$ cat src/rtl/btn_event_arbiter.sv
// btn_event_arbiter: turns debounced active-low button levels into ordered
// action requests over valid/ready. Long-press on reset/test: BTN_LONGPRESS_EN.
module btn_event_arbiter #(
    parameter int HOLD_CYCLES     = 150000000,
    parameter int COOLDOWN_CYCLES = 50000000
) (
    input  logic       clk,
    input  logic       rst_n,
    input  logic       btn_salud_n,
    input  logic       btn_hambre_n,
    input  logic       btn_reset_n,
    input  logic       btn_test_n,
    output logic       act_valid,
    output logic [1:0] act_code,
    input  logic       act_ready,
    output logic       test_mode,
    output logic       busy,
    output logic [7:0] drop_cnt
);

    typedef enum logic [1:0] {
        IDLE,
        OFFER,
        COOLDOWN
    } state_t;

    localparam int CD_W = (COOLDOWN_CYCLES > 1) ? $clog2(COOLDOWN_CYCLES) : 1;

    localparam logic [1:0] CODE_RESET = 2'd2;
    localparam logic [1:0] CODE_TEST  = 2'd3;

    if (HOLD_CYCLES < 1) begin : g_hold_chk
        $error("HOLD_CYCLES must be at least 1");
    end

    // Source order in every 4-bit vector: {test, reset, hambre, salud}
    logic [3:0] btn_n;
    logic [3:0] req;

    assign btn_n = {btn_test_n, btn_reset_n, btn_hambre_n, btn_salud_n};

`ifdef BTN_LONGPRESS_EN
    localparam int NP     = 2;
    localparam int HOLD_W = $clog2(HOLD_CYCLES + 1);
    localparam logic [HOLD_W-1:0] HOLD_MAX = HOLD_W'(HOLD_CYCLES);

    logic [HOLD_W-1:0] hold_rst_q, hold_rst_d;
    logic [HOLD_W-1:0] hold_tst_q, hold_tst_d;
    logic              hold_rst_ev, hold_tst_ev;

    // Hold counters count low cycles and park at the threshold
    always_comb begin
        hold_rst_d = '0;
        hold_tst_d = '0;
        if (!btn_n[2]) begin
            hold_rst_d = (hold_rst_q == HOLD_MAX) ? hold_rst_q
                                                  : hold_rst_q + HOLD_W'(1);
        end
        if (!btn_n[3]) begin
            hold_tst_d = (hold_tst_q == HOLD_MAX) ? hold_tst_q
                                                  : hold_tst_q + HOLD_W'(1);
        end
    end

    // Hold counter registers
    always_ff @(posedge clk or negedge rst_n) begin
        if (!rst_n) begin
            hold_rst_q <= '0;
            hold_tst_q <= '0;
        end else begin
            hold_rst_q <= hold_rst_d;
            hold_tst_q <= hold_tst_d;
        end
    end

    // One event only on the cycle the threshold is first reached
    assign hold_rst_ev = (hold_rst_d == HOLD_MAX) && (hold_rst_q != HOLD_MAX);
    assign hold_tst_ev = (hold_tst_d == HOLD_MAX) && (hold_tst_q != HOLD_MAX);
`else
    localparam int NP = 4;
`endif

    logic [NP-1:0] prev_q, prev_d;
    logic [NP-1:0] press;

    assign prev_d = btn_n[NP-1:0];
    assign press  = prev_q & ~btn_n[NP-1:0];

`ifdef BTN_LONGPRESS_EN
    assign req = {hold_tst_ev, hold_rst_ev, press};
`else
    assign req = press;
`endif

    state_t          state_q, state_d;
    logic [3:0]      pend_q, pend_d;
    logic [1:0]      code_q, code_d;
    logic            tm_q, tm_d;
    logic [7:0]      drop_q, drop_d;
    logic [CD_W-1:0] cd_q, cd_d;
    logic [3:0]      drop;
    logic [3:0]      code_oh;
    logic [1:0]      prio_code;

    assign code_oh = 4'b0001 << code_q;

    // Fixed priority pick: reset > test > salud > hambre
    always_comb begin
        prio_code = 2'd1;
        if (pend_q[2]) begin
            prio_code = CODE_RESET;
        end else if (pend_q[3]) begin
            prio_code = CODE_TEST;
        end else if (pend_q[0]) begin
            prio_code = 2'd0;
        end
    end

    // Pending capture, drop detection and offer/cooldown sequencing
    always_comb begin
        state_d = state_q;
        code_d  = code_q;
        tm_d    = tm_q;
        cd_d    = '0;
        pend_d  = pend_q | req;
        drop    = req & pend_q;
        unique case (state_q)
            IDLE: begin
                if (|pend_q) begin
                    code_d  = prio_code;
                    state_d = OFFER;
                end
            end
            OFFER: begin
                if (act_ready) begin
                    // Same-source event on the accept edge re-arms, no drop
                    drop   = req & pend_q & ~code_oh;
                    pend_d = (pend_q & ~code_oh) | req;
                    if (code_q == CODE_TEST) begin
                        tm_d = ~tm_q;
                    end
                    if (code_q == CODE_RESET) begin
                        pend_d  = '0;
                        drop    = '0;
                        tm_d    = 1'b0;
                        state_d = IDLE;
                    end else if (COOLDOWN_CYCLES == 0) begin
                        state_d = IDLE;
                    end else begin
                        state_d = COOLDOWN;
                    end
                end
            end
            COOLDOWN: begin
                if (int'(cd_q) >= COOLDOWN_CYCLES - 1) begin
                    state_d = IDLE;
                end else begin
                    cd_d = cd_q + CD_W'(1);
                end
            end
            default: state_d = IDLE;
        endcase
        drop_d = drop_q;
        if ((|drop) && (drop_q != 8'hFF)) begin
            drop_d = drop_q + 8'd1;
        end
    end

    // State, pending and status registers
    always_ff @(posedge clk or negedge rst_n) begin
        if (!rst_n) begin
            state_q <= IDLE;
            prev_q  <= '1;
            pend_q  <= '0;
            code_q  <= '0;
            tm_q    <= 1'b0;
            drop_q  <= '0;
            cd_q    <= '0;
        end else begin
            state_q <= state_d;
            prev_q  <= prev_d;
            pend_q  <= pend_d;
            code_q  <= code_d;
            tm_q    <= tm_d;
            drop_q  <= drop_d;
            cd_q    <= cd_d;
        end
    end

    assign act_valid = (state_q == OFFER);
    assign act_code  = code_q;
    assign busy      = (state_q == COOLDOWN);
    assign test_mode = tm_q;
    assign drop_cnt  = drop_q;

endmodule

$ cat config.mk
export PLATFORM = asap7
export DESIGN_NAME = btn_event_arbiter
export DESIGN_NICKNAME = d
export VERILOG_FILES = /design/src/rtl/btn_event_arbiter.sv
export SDC_FILE = /design/constraint.sdc
export NUM_CORES = 1
export LEC_CHECK = 0
export ABC_AREA = 1
export BUFFER_PORTS_ARGS = -buffer_cell BUFx2_ASAP7_75t_R
export CORE_MARGIN = 3
export CORE_UTILIZATION = 40
export CORNER = WC
export CTS_CLUSTER_DIAMETER = 25
export DETAILED_ROUTE_END_ITERATION = 10
export PLACE_DENSITY_LB_ADDON = 0.1
export SYNTH_ARGS = -nofsm -noshare
export SYNTH_HDL_FRONTEND = slang
export SYNTH_SLANG_ARGS = --single-unit
export TNS_END_PERCENT = 5
$ cat constraint.sdc
# times in ps, capacitances in fF
create_clock -name clk -period 501 [get_ports clk]
set_input_delay 75.15 -clock clk [delete_from_list [all_inputs] [get_ports clk]]
set_output_delay 75.15 -clock clk [all_outputs]
set_load 3 [all_outputs]
$ cat asap7_excerpts/config.mk
# Some lines of asap7/config.mk
# A value set with ?= is a default, which the design's own settings replace.
export DONT_USE_CELLS          = *x1p*_ASAP7* *xp*_ASAP7*
export DONT_USE_CELLS          += SDF* ICG*
export IO_PLACER_H             ?= M4
export IO_PLACER_V             ?= M5
export MIN_ROUTING_LAYER       ?= M2
export MIN_CLK_ROUTING_LAYER   ?= M4
export MAX_ROUTING_LAYER       ?= M7
$ cat asap7_excerpts/tech.lef
# Some lines of asap7/lef/asap7_tech_1x_201209.lef
LAYER M1
  TYPE ROUTING ;
  DIRECTION VERTICAL ;
  PITCH 0.036 ;
  WIDTH 0.018 ;
END M1
LAYER M2
  TYPE ROUTING ;
  DIRECTION HORIZONTAL ;
  WIDTH 0.018 ;
  PITCH 0.045 0.036 ;
END M2
LAYER M3
  TYPE ROUTING ;
  DIRECTION VERTICAL ;
  PITCH 0.036 ;
  WIDTH 0.018 ;
END M3
LAYER M4
  TYPE ROUTING ;
  DIRECTION HORIZONTAL ;
  PITCH 0.048 ;
  WIDTH 0.024 ;
END M4
LAYER M5
  TYPE ROUTING ;
  DIRECTION VERTICAL ;
  PITCH 0.048 ;
  WIDTH 0.024 ;
END M5
LAYER M6
  TYPE ROUTING ;
  DIRECTION HORIZONTAL ;
  PITCH 0.064 ;
  WIDTH 0.032 ;
END M6
LAYER M7
  TYPE ROUTING ;
  DIRECTION VERTICAL ;
  PITCH 0.064 ;
  WIDTH 0.032 ;
  TYPE ROUTING ;
  DIRECTION VERTICAL ;
END M7
# Some lines of asap7/lef/asap7sc7p5t_28_R_1x_220121a.lef
SITE asap7sc7p5t
  CLASS CORE ;
  SIZE 0.054 BY 0.270 ;
END asap7sc7p5t
$ cat asap7_excerpts/setRC.tcl
# Some lines of asap7/setRC.tcl
# kohm/um and fF/um, for estimates until the routed wires are extracted.
set_layer_rc -layer M2 -resistance 4.62311E-02 -capacitance 1.84542E-01
set_layer_rc -layer M3 -resistance 3.63251E-02 -capacitance 1.53955E-01
set_layer_rc -layer M4 -resistance 2.03083E-02 -capacitance 1.89434E-01
set_layer_rc -layer M5 -resistance 1.93005E-02 -capacitance 1.71593E-01
set_layer_rc -layer M6 -resistance 1.18619E-02 -capacitance 1.76146E-01
set_layer_rc -layer M7 -resistance 1.25311E-02 -capacitance 1.47030E-01
set_wire_rc -signal -resistance 3.23151E-02 -capacitance 1.73323E-01
set_wire_rc -clock -resistance 5.13971E-02 -capacitance 1.44549E-01
$ cat asap7_excerpts/cells.lib
/* Excerpt of the cell library that the flow read, with its values unchanged. Cells: for some kinds
   of gate, the type with the most total area after synthesis (run 1). It also covers part of the
   worst setup path after synthesis (run 1). Delay tables are given for some arcs of that path, cut
   to the rows and columns near its slews and loads. Of an arc's conditions, only those that set its
   delay on the path are kept. Further tables are examples, with their first few index points only.
   Units and nominal conditions, the same in each file, are given once. Other cells, attributes and
   tables are omitted. */
/* asap7/lib/NLDM/asap7sc7p5t_OA_RVT_SS_nldm_211120.lib.gz */
library (asap7sc7p5t_OA_RVT_SS_nldm_211120) {
  delay_model : table_lookup;
  capacitive_load_unit (1,ff);
  leakage_power_unit : "1pW";
  time_unit : "1ps";
  voltage_unit : "1V";
  nom_temperature : 100;
  nom_voltage : 0.63;
  operating_conditions (PVT_0P63V_100C) {
    process : 1;
    temperature : 100;
    voltage : 0.63;
  }
  cell (OAI21x1_ASAP7_75t_R) {
    area : 0.11664;
    leakage_power () {
      value : 1909.21;
    }
    pin (Y) {
      direction : output;
      function : "(!A1 * !A2) + (!B)";
    }
    pin (A1) {
      direction : input;
      capacitance : 1.02824;
    }
    pin (A2) {
      direction : input;
      capacitance : 0.874367;
    }
    pin (B) {
      direction : input;
      capacitance : 1.16756;
    }
  }
}
/* asap7/lib/NLDM/asap7sc7p5t_SEQ_RVT_SS_nldm_220123.lib */
library (asap7sc7p5t_SEQ_RVT_SS_nldm_220123) {
  lu_table_template (delay_template_7x7) {
    variable_1 : input_net_transition;
    variable_2 : total_output_net_capacitance;
  }
  power_lut_template (passive_power_template_7x1) {
    variable_1 : input_transition_time;
  }
  cell (DFFASRHQNx1_ASAP7_75t_R) {
    area : 0.37908;
    leakage_power () {
      value : 4004.39;
    }
    pin (QN) {
      direction : output;
      function : "IQN";
      timing () {
        related_pin : "CLK";
        timing_sense : non_unate;
        timing_type : rising_edge;
        cell_rise (delay_template_7x7) {
          index_1 ("5, 10");
          index_2 ("1.44, 2.88, 5.76");
          values ( \
            "83.5419, 97.0244, 119.339", \
            "85.3986, 98.8772, 121.191" \
          );
        }
      }
    }
    pin (CLK) {
      direction : input;
      capacitance : 0.433982;
      internal_power () {
        when : "(!D * !RESETN * !SETN * !QN)";
        rise_power (passive_power_template_7x1) {
          index_1 ("5, 10, 20");
          values ( \
            "0.212268, 0.210696, 0.208206" \
          );
        }
      }
    }
    pin (D) {
      direction : input;
      capacitance : 0.527811;
    }
    pin (RESETN) {
      direction : input;
      capacitance : 0.704025;
    }
    pin (SETN) {
      direction : input;
      capacitance : 1.02641;
    }
    ff (IQN,IQNN) {
      clear : "!SETN";
      clocked_on : "CLK";
      next_state : "!D";
      preset : "!RESETN";
    }
  }
}
/* asap7/lib/NLDM/asap7sc7p5t_SIMPLE_RVT_SS_nldm_211120.lib.gz */
library (asap7sc7p5t_SIMPLE_RVT_SS_nldm_211120) {
  lu_table_template (delay_template_7x7_x1) {
    variable_1 : input_net_transition;
    variable_2 : total_output_net_capacitance;
  }
  power_lut_template (power_template_7x7_x1) {
    variable_1 : input_transition_time;
    variable_2 : total_output_net_capacitance;
  }
  cell (AND2x4_ASAP7_75t_R) {
    area : 0.1458;
    pin (Y) {
      direction : output;
      function : "(A * B)";
      timing () {
        related_pin : "B";
        timing_sense : positive_unate;
        timing_type : combinational;
        cell_fall (delay_template_7x7_x1) {
          index_1 ("20, 40, 80, 160");
          index_2 ("2.88, 5.76, 11.52");
          values ( \
            "32.4194, 37.0414, 44.9391", \
            "39.4953, 43.9945, 51.88", \
            "50.3322, 55.2363, 63.3995", \
            "64.9086, 70.3989, 78.9589" \
          );
        }
      }
    }
    pin (A) {
      direction : input;
      capacitance : 0.952813;
    }
    pin (B) {
      direction : input;
      capacitance : 0.914873;
    }
  }
  cell (NAND2x1_ASAP7_75t_R) {
    area : 0.08748;
    leakage_power () {
      value : 1019.9;
    }
    pin (Y) {
      direction : output;
      function : "(!A) + (!B)";
    }
    pin (A) {
      direction : input;
      capacitance : 0.924899;
    }
    pin (B) {
      direction : input;
      capacitance : 0.924444;
    }
  }
  cell (NAND2x2_ASAP7_75t_R) {
    area : 0.1458;
    pin (Y) {
      direction : output;
      function : "(!A) + (!B)";
      timing () {
        related_pin : "A";
        timing_sense : negative_unate;
        timing_type : combinational;
        cell_rise (delay_template_7x7_x1) {
          index_1 ("40, 80");
          index_2 ("5.76, 11.52");
          values ( \
            "42.0363, 60.6491", \
            "56.1302, 75.4847" \
          );
        }
      }
    }
    pin (A) {
      direction : input;
      capacitance : 1.79122;
    }
    pin (B) {
      direction : input;
      capacitance : 1.91095;
    }
  }
  cell (NOR2x1_ASAP7_75t_R) {
    area : 0.08748;
    leakage_power () {
      value : 1352.53;
    }
    pin (Y) {
      direction : output;
      function : "(!A * !B)";
      timing () {
        related_pin : "B";
        timing_sense : negative_unate;
        timing_type : combinational;
        cell_rise (delay_template_7x7_x1) {
          index_1 ("5, 10, 20, 40");
          index_2 ("0.72, 1.44, 2.88");
          values ( \
            "12.1889, 16.9342, 26.1668", \
            "13.4956, 18.2622, 27.5688", \
            "16.5138, 21.2471, 30.6211", \
            "20.4932, 26.8619, 36.9603" \
          );
        }
      }
      internal_power () {
        related_pin : "B";
        rise_power (power_template_7x7_x1) {
          index_1 ("5, 10");
          index_2 ("0.72, 1.44");
          values ( \
            "0.179063, 0.181669", \
            "0.174262, 0.177388" \
          );
        }
      }
    }
    pin (A) {
      direction : input;
      capacitance : 0.940205;
    }
    pin (B) {
      direction : input;
      capacitance : 0.955654;
    }
  }
  cell (NOR2x2_ASAP7_75t_R) {
    area : 0.1458;
    pin (Y) {
      direction : output;
      function : "(!A * !B)";
      timing () {
        related_pin : "A";
        timing_sense : negative_unate;
        timing_type : combinational;
        cell_fall (delay_template_7x7_x1) {
          index_1 ("20, 40, 80");
          index_2 ("1.44, 2.88, 5.76, 11.52");
          values ( \
            "17.3394, 21.0261, 28.1682, 42.2903", \
            "23.4837, 28.217, 35.8655, 49.7861", \
            "32.3433, 38.6908, 49.063, 65.4783" \
          );
        }
      }
    }
    pin (A) {
      direction : input;
      capacitance : 1.81013;
    }
    pin (B) {
      direction : input;
      capacitance : 1.92722;
    }
  }
  cell (XNOR2x2_ASAP7_75t_R) {
    area : 0.16038;
    pin (Y) {
      direction : output;
      function : "(A * B) + (!A * !B)";
      timing () {
        related_pin : "B";
        timing_sense : negative_unate;
        timing_type : combinational;
        when : "!A";
        cell_fall (delay_template_7x7_x1) {
          index_1 ("40, 80");
          index_2 ("1.44, 2.88, 5.76");
          values ( \
            "61.3654, 66.9726, 76.0082", \
            "69.093, 74.6678, 83.7015" \
          );
        }
      }
    }
    pin (A) {
      direction : input;
      capacitance : 0.902191;
    }
    pin (B) {
      direction : input;
      capacitance : 0.858791;
    }
  }
  cell (XOR2x2_ASAP7_75t_R) {
    area : 0.16038;
    leakage_power () {
      value : 3291.53;
    }
    pin (Y) {
      direction : output;
      function : "(A * !B) + (!A * B)";
    }
    pin (A) {
      direction : input;
      capacitance : 0.847255;
    }
    pin (B) {
      direction : input;
      capacitance : 0.901156;
    }
  }
}
Yosys cells after proc, flatten, opt, wreduce, memory -nomap -nowiden. Index checks and enable logic that the tools add are counted.

Order comparisons: 1. $add $sub $neg: 2. Equal/unequal tests: 8. Bitwise operators: 9. Shift operators: 1. Mux-type cells: 18. Reductions and logical operators: 8.

Operators with widths (number): $mux W26 (2); $add A26 B1 Y26 const B (1); $ge A26 B26 Y1 const B (1); $mux W4 (6); $and A4 B4 Y4 (4); $mux W2 (6); $add A8 B1 Y8 const B (1); $ne A8 B8 Y1 const B (1); $not A4 Y4 (2); $or A4 B4 Y4 (2); $reduce_or A4 Y1 (2); $eq A2 B2 Y1 const B (3); $pmux W2 S3 (1); $reduce_and A3 Y1 (2); $ne A2 B1 Y1 const B (2); $shl A1 B2 Y4 const A (1); $mux W1 (3); $eq A2 B1 Y1 const B (1); $logic_not A2 Y1 (1); $ne A2 B2 Y1 const B (1); $reduce_and A2 Y1 (1); $reduce_bool A2 Y1 (1); $logic_and A1 B1 Y1 (1); $not A1 Y1 (1).

Output and inout port bits: 13. Logic and storage cells: 54. Register bits after elaboration: 47.

Depth between registers and ports, before layout. Gate-level depths: netlist (run 1).

Word-level depth: 9. Mapped depth: 9. Mapped depth without buffers: 9.

Worst setup path before layout (run 1). Ideal clock, no wire load.

Kind: register -> register. From: reg cd_q[0]. To: reg cd_q[22]. Cell stages (with the launch flop): 8. Slack: 71.8 ps. Setup time: 37.2 ps. Arrival: 392.0 ps. Buffers on the path: 0. Data required time: 463.8 ps. Cell sequence: DFFASRHQNx1 NOR2x2 NAND2x2 NOR2x2 AND2x4 NAND2x1 XNOR2x2 NOR2x1.

Word-level cells in the longest chain between the ends: 3.

Ends and longest elaborated chain: start, declared (line 100) `logic [CD_W-1:0] cd_q, cd_d;`; start signal, assigned (line 178) `cd_q <= '0;`; start signal, assigned (line 186) `cd_q <= cd_d;`; $add A26 B1 Y26 or $ge A26 B26 Y1 (tied branches) (line 158, 155); $mux W26 (*) (line 155) `if (int'(cd_q) >= COOLDOWN_CYCLES - 1) begin`; $mux W26 (*) (line 127) `unique case (state_q)`; named net cd_d[22] (line 100).

Mark *: on every way through the listed nets, which the timed path passes. The rest lies on a longest branch. A chain may end at the register's enable or synchronous reset.

Worst setup path in the final report (run 1). Ends and elaborated chain as after synthesis.

Use of the excerpt's cells after synthesis (run 1).
Cells by type: DFFASRHQNx1 (number 47, total area 17.817 µm²); NOR2x1 (number 46, total area 4.024 µm²); NAND2x1 (number 34, total area 2.974 µm²); OAI21x1 (number 19, total area 2.216 µm²); XOR2x2 (number 12, total area 1.925 µm²); NOR2x2 (number 6, total area 0.875 µm²); XNOR2x2 (number 4, total area 0.642 µm²); NAND2x2 (number 4, total area 0.583 µm²); AND2x4 (number 1, total area 0.146 µm²); types not in the excerpt (17) (number 119, total area 10.585 µm²); all cells (number 292, total area 41.786 µm²).

Worst setup path after synthesis (run 1), arc by arc. Ideal clock, no wire load.

Kind: register -> register. Clock arrival at the launching flip-flop: 0.0 ps.

Arcs: DFFASRHQNx1 (pins CLK->QN, edge in and out rise->rise, input slew 0.0 ps, fanout 4, output load 3.80 fF, arc delay 102.3 ps, output arrival 102.3 ps); NOR2x2 (pins B->Y, edge in and out rise->fall, input slew 74.6 ps, fanout 4, output load 4.36 fF, arc delay 39.6 ps, output arrival 141.9 ps); NAND2x2 (pins A->Y, edge in and out fall->rise, input slew 41.4 ps, fanout 8, output load 7.04 fF, arc delay 46.7 ps, output arrival 188.6 ps); NOR2x2 (pins A->Y, edge in and out rise->fall, input slew 63.9 ps, fanout 7, output load 4.61 fF, arc delay 40.0 ps, output arrival 228.6 ps); AND2x4 (pins B->Y, edge in and out fall->fall, input slew 41.7 ps, fanout 5, output load 5.26 fF, arc delay 43.7 ps, output arrival 272.3 ps); NAND2x1 (pins A->Y, edge in and out fall->rise, input slew 21.0 ps, fanout 4, output load 3.81 fF, arc delay 40.9 ps, output arrival 313.2 ps); XNOR2x2 (pins B->Y, edge in and out rise->fall, input slew 64.9 ps, fanout 1, output load 0.95 fF, arc delay 64.3 ps, output arrival 377.5 ps); NOR2x1 (pins B->Y, edge in and out fall->rise, input slew 17.6 ps, fanout 1, output load 0.53 fF, arc delay 14.5 ps, output arrival 392.0 ps).

Arrival: 392.0 ps. Data required time: 463.8 ps. Slack: 71.8 ps.

==> results.py, run 1 <==
metrics = {
    "routing": {
        "firstDrtPassIters": 3,
        "drc": 0,
        "first_iter_violations": 54,
        "vias": 2548,
        "route.m3.wl_um": 331,
        "wl_um": 665,
        "via_per_inst": 5.70,
        "wl_per_cell_um": 1.49,
        "wl_m4_um": 52,
        "m2_length_um": 266,
        "ant_nets": 0,
    },
    "status": {
        "status": "finished, final reports clean",
    },
    "setup_path": {
        "worstPathArrival_ps": 521,
        "cp_top_family": "simple AND/OR/NAND/NOR gates",
        "crit_chain": "NOR2x2 > NAND2x2 > NOR2x2 > AND2x4 > NAND2x1 > XNOR2x2 > NOR2x1",
        "crit_path_top_delay_cell": "DFFASRHQNx1",
        "cp_common_cell": "NOR2x2",
        "required_ps": 556,
        "worstSetupStartpointType": "register",
        "worstSetupPathType": "register to register",
        "crit_fanout": 8,
        "max_stage_delay_ps": 126,
        "end_kind": "register",
        "cp_num_buf_inv": 0,
    },
    "global_route": {
        "use_m3_pct": 6.46,
        "top_usage_layer": "M2",
        "grt_pass1_vias": 2422,
        "grt_pass1_wl_um": 1140,
        "track_usage_pct": 3.21,
        "grt-ovfl-total": 0,
        "grt_max_degree": 32,
        "use_m4_pct": 1.48,
        "grt_use_m2_pct": 6.88,
    },
    "final_layout": {
        "drive_gt1_share_pct": 24.0,
        "multi_input_area_um2": 21.6,
        "area_delta_synth_final_pct": 16.2,
        "regArea_um2": 17.8,
        "nFillCells": 540,
        "antennaDiodeCount": 0,
        "final_net_count": 381,
    },
    "clocking": {
        "cts_max_path_buffers": 2,
        "cts_setup_buffers": 0,
        "cts_buffers": 5,
        "cts.sinks": 47,
        "cts_root_buffer": "BUFx2",
        "cts_hold_buffers": 4,
        "clkTransAtPathRegs_ps": 66,
        "tritoncts": "built",
        "ctsResizeCount": 0,
        "worstSkewPairLatency_ps": 84,
        "ctsHtreeMaxLevel": 2,
    },
    "power": {
        "vdd_ir_drop_max_v": 0.00130,
        "pwr_density_cell_mw_per_mm2": 3540,
        "leakage_nw": 488,
    },
    "placement": {
        "portBuffers": 19,
        "dpl.hpwl_um": 513,
        "routabilityCongestion": 0.505,
    },
    "run": {
        "drv_cap": 0,
    },
    "die": {
        "dieArea_um2": 263,
        "die_h_um": 16.2,
        "initial_core_util_pct": 42.3,
        "io_pins": 20,
        "die_x_um": 16.2,
        "num_rows": 36,
        "core_um2": 98.7,
    },
    "sta": {
        "finClkSkew_ps": 10.0,
        "fin_crit_ps": 466,
        "finalHoldViolations": 0,
        "max_slew_margin_pct": 30.3,
        "whs_ps": 14.6,
        "setup_violations": 0,
        "worstMarginPinSlew_ps": 223,
        "fmax_mhz": 2140,
        "rsz0062_at_grt": "false",
        "tns_ps": 0,
        "period_share_pct": 93.1,
        "maxSlewViolCount": 0,
    },
    "yosys": {
        "async_flop_share_pct": 100,
        "synth_ff_type": "DFFASRHQNx1",
        "yosys_warnings": 1,
        "synthCells": 292,
        "ys_types": 26,
        "synth_seq_cells": 47,
        "postSynthAreaPerCell_um2": 0.143,
        "syn_area_um2": 41.8,
        "yosysSeqAreaShare_pct": 42.6,
    },
    "hold_path": {
        "min_path_type": "primary input to asynchronous set/reset pin",
    },
}
[kinds of logic (layout without fill, tap and decap cells)]
group / after synthesis / after routing / synth area share (%)
other: 1 / 47 / 0.105
buffers and inverters: 46 / 83 / 5.48
DFF: 47 / 47 / 42.6
xor gates and xnor gates: 16 / 16 / 6.14
and+or+nand+nor: 135 / 135 / 33.4
AOI/OAI and AO/OA: 47 / 47 / 12.2
[worst register-to-register path: stages, from the launching register on]
cell and delay, ps:
DFFASRHQNx1 126, NOR2x2 43, NAND2x2 52, NOR2x2 47, AND2x4 46, NAND2x1 45
XNOR2x2 66, NOR2x1 15
[path summary, 6_finish.rpt]
check	from	slack (ps)	to	cells past startpoint
worst max-delay path	cd_q[0]	35	cd_q[22]	7
worst min-delay path	rst_n	15	cd_q[17]	1
worst max register to register	cd_q[0]	35	cd_q[22]	7
worst min register to register	drop_cnt[6]	80	drop_cnt[6]	1
max in group asynchronous	rst_n	342	drop_cnt[5]	2
min in group clk	act_ready	28	state_q[0]	3
[layer usage]
metal / vias to the layer above / part of all wire [%]
M4: 18 / 7.8
M6: 0 / 0
M2: 1421 / 40
M3: 74 / 50
M5: 0 / 2.3
M7: - / 0
M1: 1035 / -
[through the flow]
stage	std cells	worst slack (ps)	cell area (um2)	total power, mW	util [%]
final	447	34.7	48.6	0.172	49.2
after CTS	443	34.8	48.3	0.175	48.9
after detailed placement	431	42.0	47.3	0.130	47.9
after global routing	447	14.7	48.6	0.181	49.2
after global placement	431	53.0	47.3	0.129	47.9
after floorplan	338	71.8	43.8	0.117	-
[cell type report]
type                       count  area share (%)
clock buffer                   7            1.32
multi-input combinational    198            44.6
tie                           47            4.23
clock inverter                 1           0.180
inverter                      45            4.17
timing repair buffer          30            4.53
sequential                    47            36.7
tap                           72            4.32
[synth_stat cells, drive strengths merged, types with 4 or more instances]
| cell | n | area [um2] |
|---|---|---|
| NOR2 | 52 | 4.90 |
| DFFASRHQN | 47 | 17.8 |
| XOR2 | 12 | 1.92 |
| OAI21 | 19 | 2.22 |
| NOR3 | 5 | 0.802 |
| NAND2 | 38 | 3.56 |
| AO21 | 11 | 0.962 |
| AND4 | 8 | 0.919 |
| XNOR2 | 4 | 0.642 |
| AND2 | 10 | 0.933 |
| OA21 | 5 | 0.510 |
| OR3 | 4 | 0.350 |
| AND3 | 7 | 0.612 |
| AOI21 | 11 | 1.28 |
| NAND3 | 11 | 1.90 |
| INV | 45 | 2.03 |
[power by group]
| group | internal, mW | total, mW | switching [mW] |
|---|---|---|---|
| logic | 0.0230 | 0.0546 | 0.0312 |
| clock network | 0.0170 | 0.0445 | 0.0275 |
| registers | 0.0672 | 0.0728 | 0.00551 |
| total | 0.107 | 0.172 | 0.0643 |
[cell usage in the layout (no fill, tap or decap), types with 4 or more instances in the layout]
cell and instances:
AOI21x1 11, OR3x1 4, XNOR2x2 4, XOR2x2 12, NAND2x2 4, BUFx2 35
INVx1 42, AO21x1 11, NAND3x1 10, NAND2x1 34, TIEHIx1 47, DFFASRHQNx1 47
AND3x1 7, NOR3x1 5, NOR2x2 6, AND2x2 9, AND4x2 7, NOR2x1 46
OA21x2 5, OAI21x1 19
[registers in the layout, summed over array words and instances, names as in the netlist]
name       count
act_code       2
prev_q         4
cd_q          26
state_q        2
pend_q         4
test_mode      1
drop_cnt       8
Note: power is estimated with default switching activity, not from simulation.
==> run 2: changes to the inputs <==
--- a/config.mk
+++ b/config.mk
@@ -5,7 +5,6 @@
 export SDC_FILE = /design/constraint.sdc
 export NUM_CORES = 1
 export LEC_CHECK = 0
-export ABC_AREA = 1
 export BUFFER_PORTS_ARGS = -buffer_cell BUFx2_ASAP7_75t_R
 export CORE_MARGIN = 3
 export CORE_UTILIZATION = 40
==> results.py, run 2 <==
metrics = {
    "status": {
        "status": "finished, final reports clean",
    },
    "global_route": {
        "grt_max_degree": 33,
        "track_usage_pct": 3.11,
        "grt_pass1_wl_um": 971,
        "grt_pass1_vias": 2055,
        "grt-ovfl-total": 0,
    },
    "yosys": {
        "syn_area_um2": 35.2,
        "yosysMostFrequentCell": "DFFASRHQNx1",
        "ys_types": 36,
        "synth_ff_type": "DFFASRHQNx1",
        "yosysTopAreaCell": "DFFASRHQNx1",
        "async_flop_share_pct": 100,
        "synth_top_area_share_pct": 50.7,
        "synthCells": 226,
        "yosys_warnings": 1,
        "postSynthAreaPerCell_um2": 0.156,
        "synthTopCellsByArea": "DFFASRHQNx1 (51%), OAI21x1 (5.0%), AND3x1 (4.7%)",
        "synth_seq_cells": 47,
        "ys_top_cells_by_count": "DFFASRHQNx1 (47), INVx1 (22), AND3x1 (19), OR3x1 (17), OAI21x1 (15)",
        "yosysSeqAreaShare_pct": 50.7,
    },
    "routing": {
        "drc": 0,
        "top_layer": "M5",
        "wl_per_cell_um": 1.59,
        "firstDrtPassIters": 3,
        "wl_um": 596,
        "route.m3.wl_um": 284,
        "ant_nets": 0,
        "via_per_inst": 5.98,
        "first_iter_violations": 22,
        "wl_m4_um": 37,
        "vias": 2250,
        "m2_length_um": 266,
    },
    "die": {
        "core_um2": 83.2,
        "initial_core_util_pct": 42.2,
        "die_h_um": 15.4,
        "io_pins": 20,
        "die_x_um": 15.4,
        "num_rows": 33,
        "dieArea_um2": 236,
    },
    "sta": {
        "finClkSkew_ps": 10.6,
        "period_share_pct": 96.7,
        "rsz0062_at_grt": "false",
        "fin_crit_ps": 485,
        "worstMarginPinSlew_ps": 226,
        "fmax_mhz": 2060,
        "worst_slack_ps": 16.3,
        "finalHoldViolations": 0,
        "setup_violations": 0,
        "max_slew_margin_pct": 29.3,
        "maxSlewViolCount": 0,
    },
    "final_layout": {
        "final_util_pct": 50.3,
        "antennaDiodeCount": 0,
        "drive_gt1_share_pct": 32.9,
        "area_delta_synth_final_pct": 18.9,
        "top_register": "cd_q",
        "final_net_count": 316,
        "regArea_um2": 17.8,
        "nFillCells": 463,
        "multi_input_area_um2": 15.3,
        "largest_reg_flops": 26,
        "layout_common_cells": "DFFASRHQNx1 (47), TIEHIx1 (47), BUFx2 (44)",
    },
    "clocking": {
        "cts_max_path_buffers": 2,
        "cts_hold_buffers": 4,
        "worstSkewPairLatency_ps": 84,
        "cts_buffers": 5,
        "cts_root_buffer": "BUFx2",
        "cts.sinks": 47,
        "tritoncts": "built",
        "ctsHtreeMaxLevel": 2,
        "cts_setup_buffers": 0,
        "ctsResizeCount": 0,
        "clkTransAtPathRegs_ps": 67,
    },
    "setup_path": {
        "crit_path_top_delay_cell": "DFFASRHQNx1",
        "max_stage_delay_ps": 115,
        "r2r-start": "cd_q[3]",
        "end_kind": "register",
        "required_ps": 558,
        "worstPathArrival_ps": 542,
        "crit_path_start": "cd_q[3]",
        "crit_chain": "OR5x2 > OR5x2 > OR4x1 > XOR2x2 > AND2x2",
        "worstSetupPathType": "register to register",
        "worstSetupStartpointType": "register",
        "crit_fanout": 4,
        "cp_common_cell": "OR5x2",
    },
    "placement": {
        "routabilityCongestion": 0.518,
        "portBuffers": 19,
        "dpl.hpwl_um": 446,
        "pre_cts_slack_ps": 25.5,
    },
    "power": {
        "pwr-share-clk_pct": 18.0,
        "seq_power_share_pct": 39.5,
        "p_sw_share_pct": 39.7,
        "p_int_mw": 0.160,
        "p_comb_share_pct": 42.5,
        "pwr_density_cell_mw_per_mm2": 6340,
        "vdd_ir_drop_max_v": 0.00221,
        "power.switching_mw": 0.105,
        "leakage_nw": 389,
    },
    "hold_path": {
        "hp-start": "btn_reset_n",
        "min_path_type": "primary input to register",
    },
    "run": {
        "drv_cap": 0,
    },
}
[run 2: per-stage QoR]
stage	cells	setup TNS, ps	hold WS, ps	power (mW)	instance area, um2
6_report	376	0	8.85	0.265	41.8
3_5_place_dp	362	0	82.6	0.221	40.6
2_1_floorplan	272	-1.69	32.3	0.197	37.2
5_1_grt	376	0	1.10	0.278	41.8
4_1_cts	374	0	4.00	0.268	41.7
3_3_place_gp	362	0	81.6	0.220	40.6
[run 2: cells by family after synthesis]
logic type,synth area share [%]
other cells,0.124
xor+xnor,3.23
simple gates,26.1
buf+inv,5.64
compound gates,14.3
flops,50.7
[run 2: path summary, 6_finish.rpt]
path                              to  slack, ps  depth (start not counted)
min                        prev_q[2]          9                          2
min reg2reg                test_mode         80                          1
max                         cd_q[14]         16                          5
max in group asynchronous   cd_q[21]        334                          2
min in group asynchronous  pend_q[3]         17                          1
max reg2reg                 cd_q[14]         16                          5
[run 2: final cells by class]
| class | instances | share of cell area (%) |
|---|---|---|
| clock buffers | 7 | 1.78 |
| well taps | 66 | 4.60 |
| inverters | 22 | 2.30 |
| clock inverters | 1 | 0.174 |
| flip-flops and latches | 47 | 42.6 |
| repair buffers | 40 | 7.01 |
| multi-input cells | 146 | 36.6 |
| tie cells | 47 | 4.91 |
[run 2: metal layers]
metal	track usage [%]	up-vias
M1	-	900
M2	7.49	1262
M3	5.86	76
M4	1.10	12
M5	0.618	0
M6	0	0
M7	0	-
[run 2: critical path, delay by kind of cell (launching register included)]
family	cells	cell delay, ps
simple gates	4	288
xor+xnor	1	57
flops	1	115
[run 2: power by group through the flow]
stage               combinational [mW]  clock, mW  sequential, mW
floorplan                       0.0931          0           0.104
global placement                 0.113          0           0.107
finish                           0.113     0.0478           0.105
detailed placement               0.114          0           0.107
global route                     0.120     0.0516           0.107
CTS                              0.115     0.0488           0.105
==> run 3: changes to the inputs <==
--- a/config.mk
+++ b/config.mk
@@ -12,6 +12,7 @@
 export CTS_CLUSTER_DIAMETER = 25
 export DETAILED_ROUTE_END_ITERATION = 10
 export PLACE_DENSITY_LB_ADDON = 0.1
+export SETUP_SLACK_MARGIN = 30.0
 export SYNTH_ARGS = -nofsm -noshare
 export SYNTH_HDL_FRONTEND = slang
 export SYNTH_SLANG_ARGS = --single-unit
==> results.py, run 3 (synthesis results as in run 2) <==
metrics = {
    "setup_path": {
        "worstSetupPathType": "register to register",
        "worstPathArrival_ps": 556,
        "crit_fanout": 27,
        "end_kind": "register",
        "worstSetupStartpointType": "register",
        "required_ps": 581,
    },
    "final_layout": {
        "area_delta_synth_final_pct": 19.4,
        "layout_common_cells": "DFFASRHQNx1 (47), TIEHIx1 (47), BUFx2 (45)",
        "final_util_pct": 50.4,
        "largest_reg_flops": 26,
        "drive_gt1_share_pct": 33.3,
        "final_net_count": 318,
        "stdcell_area_um2": 42.0,
        "finalNonFillerCells": 378,
        "top_register": "cd_q",
        "antennaDiodeCount": 0,
    },
    "die": {
        "die_h_um": 15.4,
        "dieArea_um2": 236,
        "num_rows": 33,
        "initial_core_util_pct": 42.2,
        "io_pins": 20,
        "die_x_um": 15.4,
        "core_um2": 83.2,
    },
    "sta": {
        "worstMarginPinSlew_ps": 223,
        "period_share_pct": 95.0,
        "finalHoldViolations": 0,
        "max_slew_margin_pct": 30.3,
        "fin_crit_ps": 476,
        "fmax_mhz": 2100,
        "rsz0062_at_grt": "true",
        "worst_slack_ps": 24.9,
        "maxSlewViolCount": 0,
        "setup_violations": 0,
        "whs_ps": 8.98,
        "tns_ps": 0,
        "finClkSkew_ps": 9.95,
    },
    "clocking": {
        "cts_max_path_buffers": 2,
        "tritoncts": "built",
        "worstSkewPairLatency_ps": 85,
        "ctsHtreeMaxLevel": 2,
        "cts.sinks": 47,
        "clkTransAtPathRegs_ps": 67,
        "cts_buffers": 5,
        "cts_root_buffer": "BUFx2",
    },
    "routing": {
        "top_layer": "M5",
        "wl_um": 597,
        "ant_nets": 0,
        "wl_per_cell_um": 1.58,
        "firstDrtPassIters": 3,
        "via_per_inst": 5.90,
        "wl_m4_um": 40,
        "vias": 2231,
        "m2_length_um": 266,
        "first_iter_violations": 25,
        "route.m3.wl_um": 283,
        "drc": 0,
    },
    "placement": {
        "portBuffers": 19,
        "routabilityCongestion": 0.518,
        "pre_cts_slack_ps": 25.5,
        "place_inst": 362,
        "dpl.hpwl_um": 446,
        "dpl_cell_area_um2": 40.6,
    },
    "power": {
        "vdd_ir_drop_max_v": 0.00221,
        "pwr_density_cell_mw_per_mm2": 6320,
        "leakage_nw": 393,
        "power_mw": 0.265,
    },
    "hold_path": {
        "min_path_type": "primary input to register",
    },
    "run": {
        "drv_cap": 0,
    },
    "global_route": {
        "grt_pass1_vias": 2069,
        "grt_pass1_wl_um": 973,
        "grt-ovfl-total": 0,
        "grt_max_degree": 33,
        "track_usage_pct": 3.12,
    },
    "status": {
        "status": "finished, final reports clean",
    },
}
-- run 3: cell types whose count changed in the layout (fill, tap and decap cells not counted), sizes merged --
| cell | change |
|---|---|
| BUF | +2 |
-- run 3: path summary, 6_finish.rpt --
path	endpoint	slack, ps	startpoint	cells after the start
setup reg to reg	cd_q[21]	25	cd_q[22]	5
min in group asynchronous	pend_q[3]	17	rst_n	1
setup / recovery	cd_q[21]	25	cd_q[22]	5
hold reg to reg	test_mode	80	test_mode	1
max in group asynchronous	cd_q[21]	336	rst_n	2
hold / removal	prev_q[2]	9	btn_reset_n	2
-- run 3: layout make-up --
| class | instances | area (um2) |
|---|---|---|
| clock buffers | 7 | 0.744 |
| clock inverters | 1 | 0.0729 |
| fillers | 465 | 41.2 |
| inverters | 22 | 0.962 |
| multi-input cells | 146 | 15.3 |
| flip-flops and latches | 47 | 17.8 |
| well taps | 66 | 1.92 |
| tie cells | 47 | 2.06 |
| repair buffers | 42 | 3.09 |
-- run 3: layer usage --
metal,up-vias,global-route usage (%)
M1,904,-
M2,1240,7.51
M3,75,5.90
M4,12,1.10
M5,0,0.618
M6,0,0
M7,-,0
-- run 3: timing repair --
action / CTS / global route
setup buffers: 2 / 0
pin swaps: 1 / 1
hold buffers: 4 / 2
gates resized for setup: 1 / 0
hold endpoints to repair: 4 / 2
setup endpoints to repair: 8 / 11
-- run 3: power by group --
part / internal, mW / total [mW] / switching, mW
Combinational: 0.0515 / 0.113 / 0.0610
Clock: 0.0206 / 0.0479 / 0.0273
Sequential: 0.0875 / 0.105 / 0.0172
-- run 3: worst max-delay path, stage by stage (launching register included) --
cell	delay [ps]
DFFASRHQNx1	122
OR4x2	78
OR5x1	85
AO211x2	43
AND3x4	66
OA211x2	73
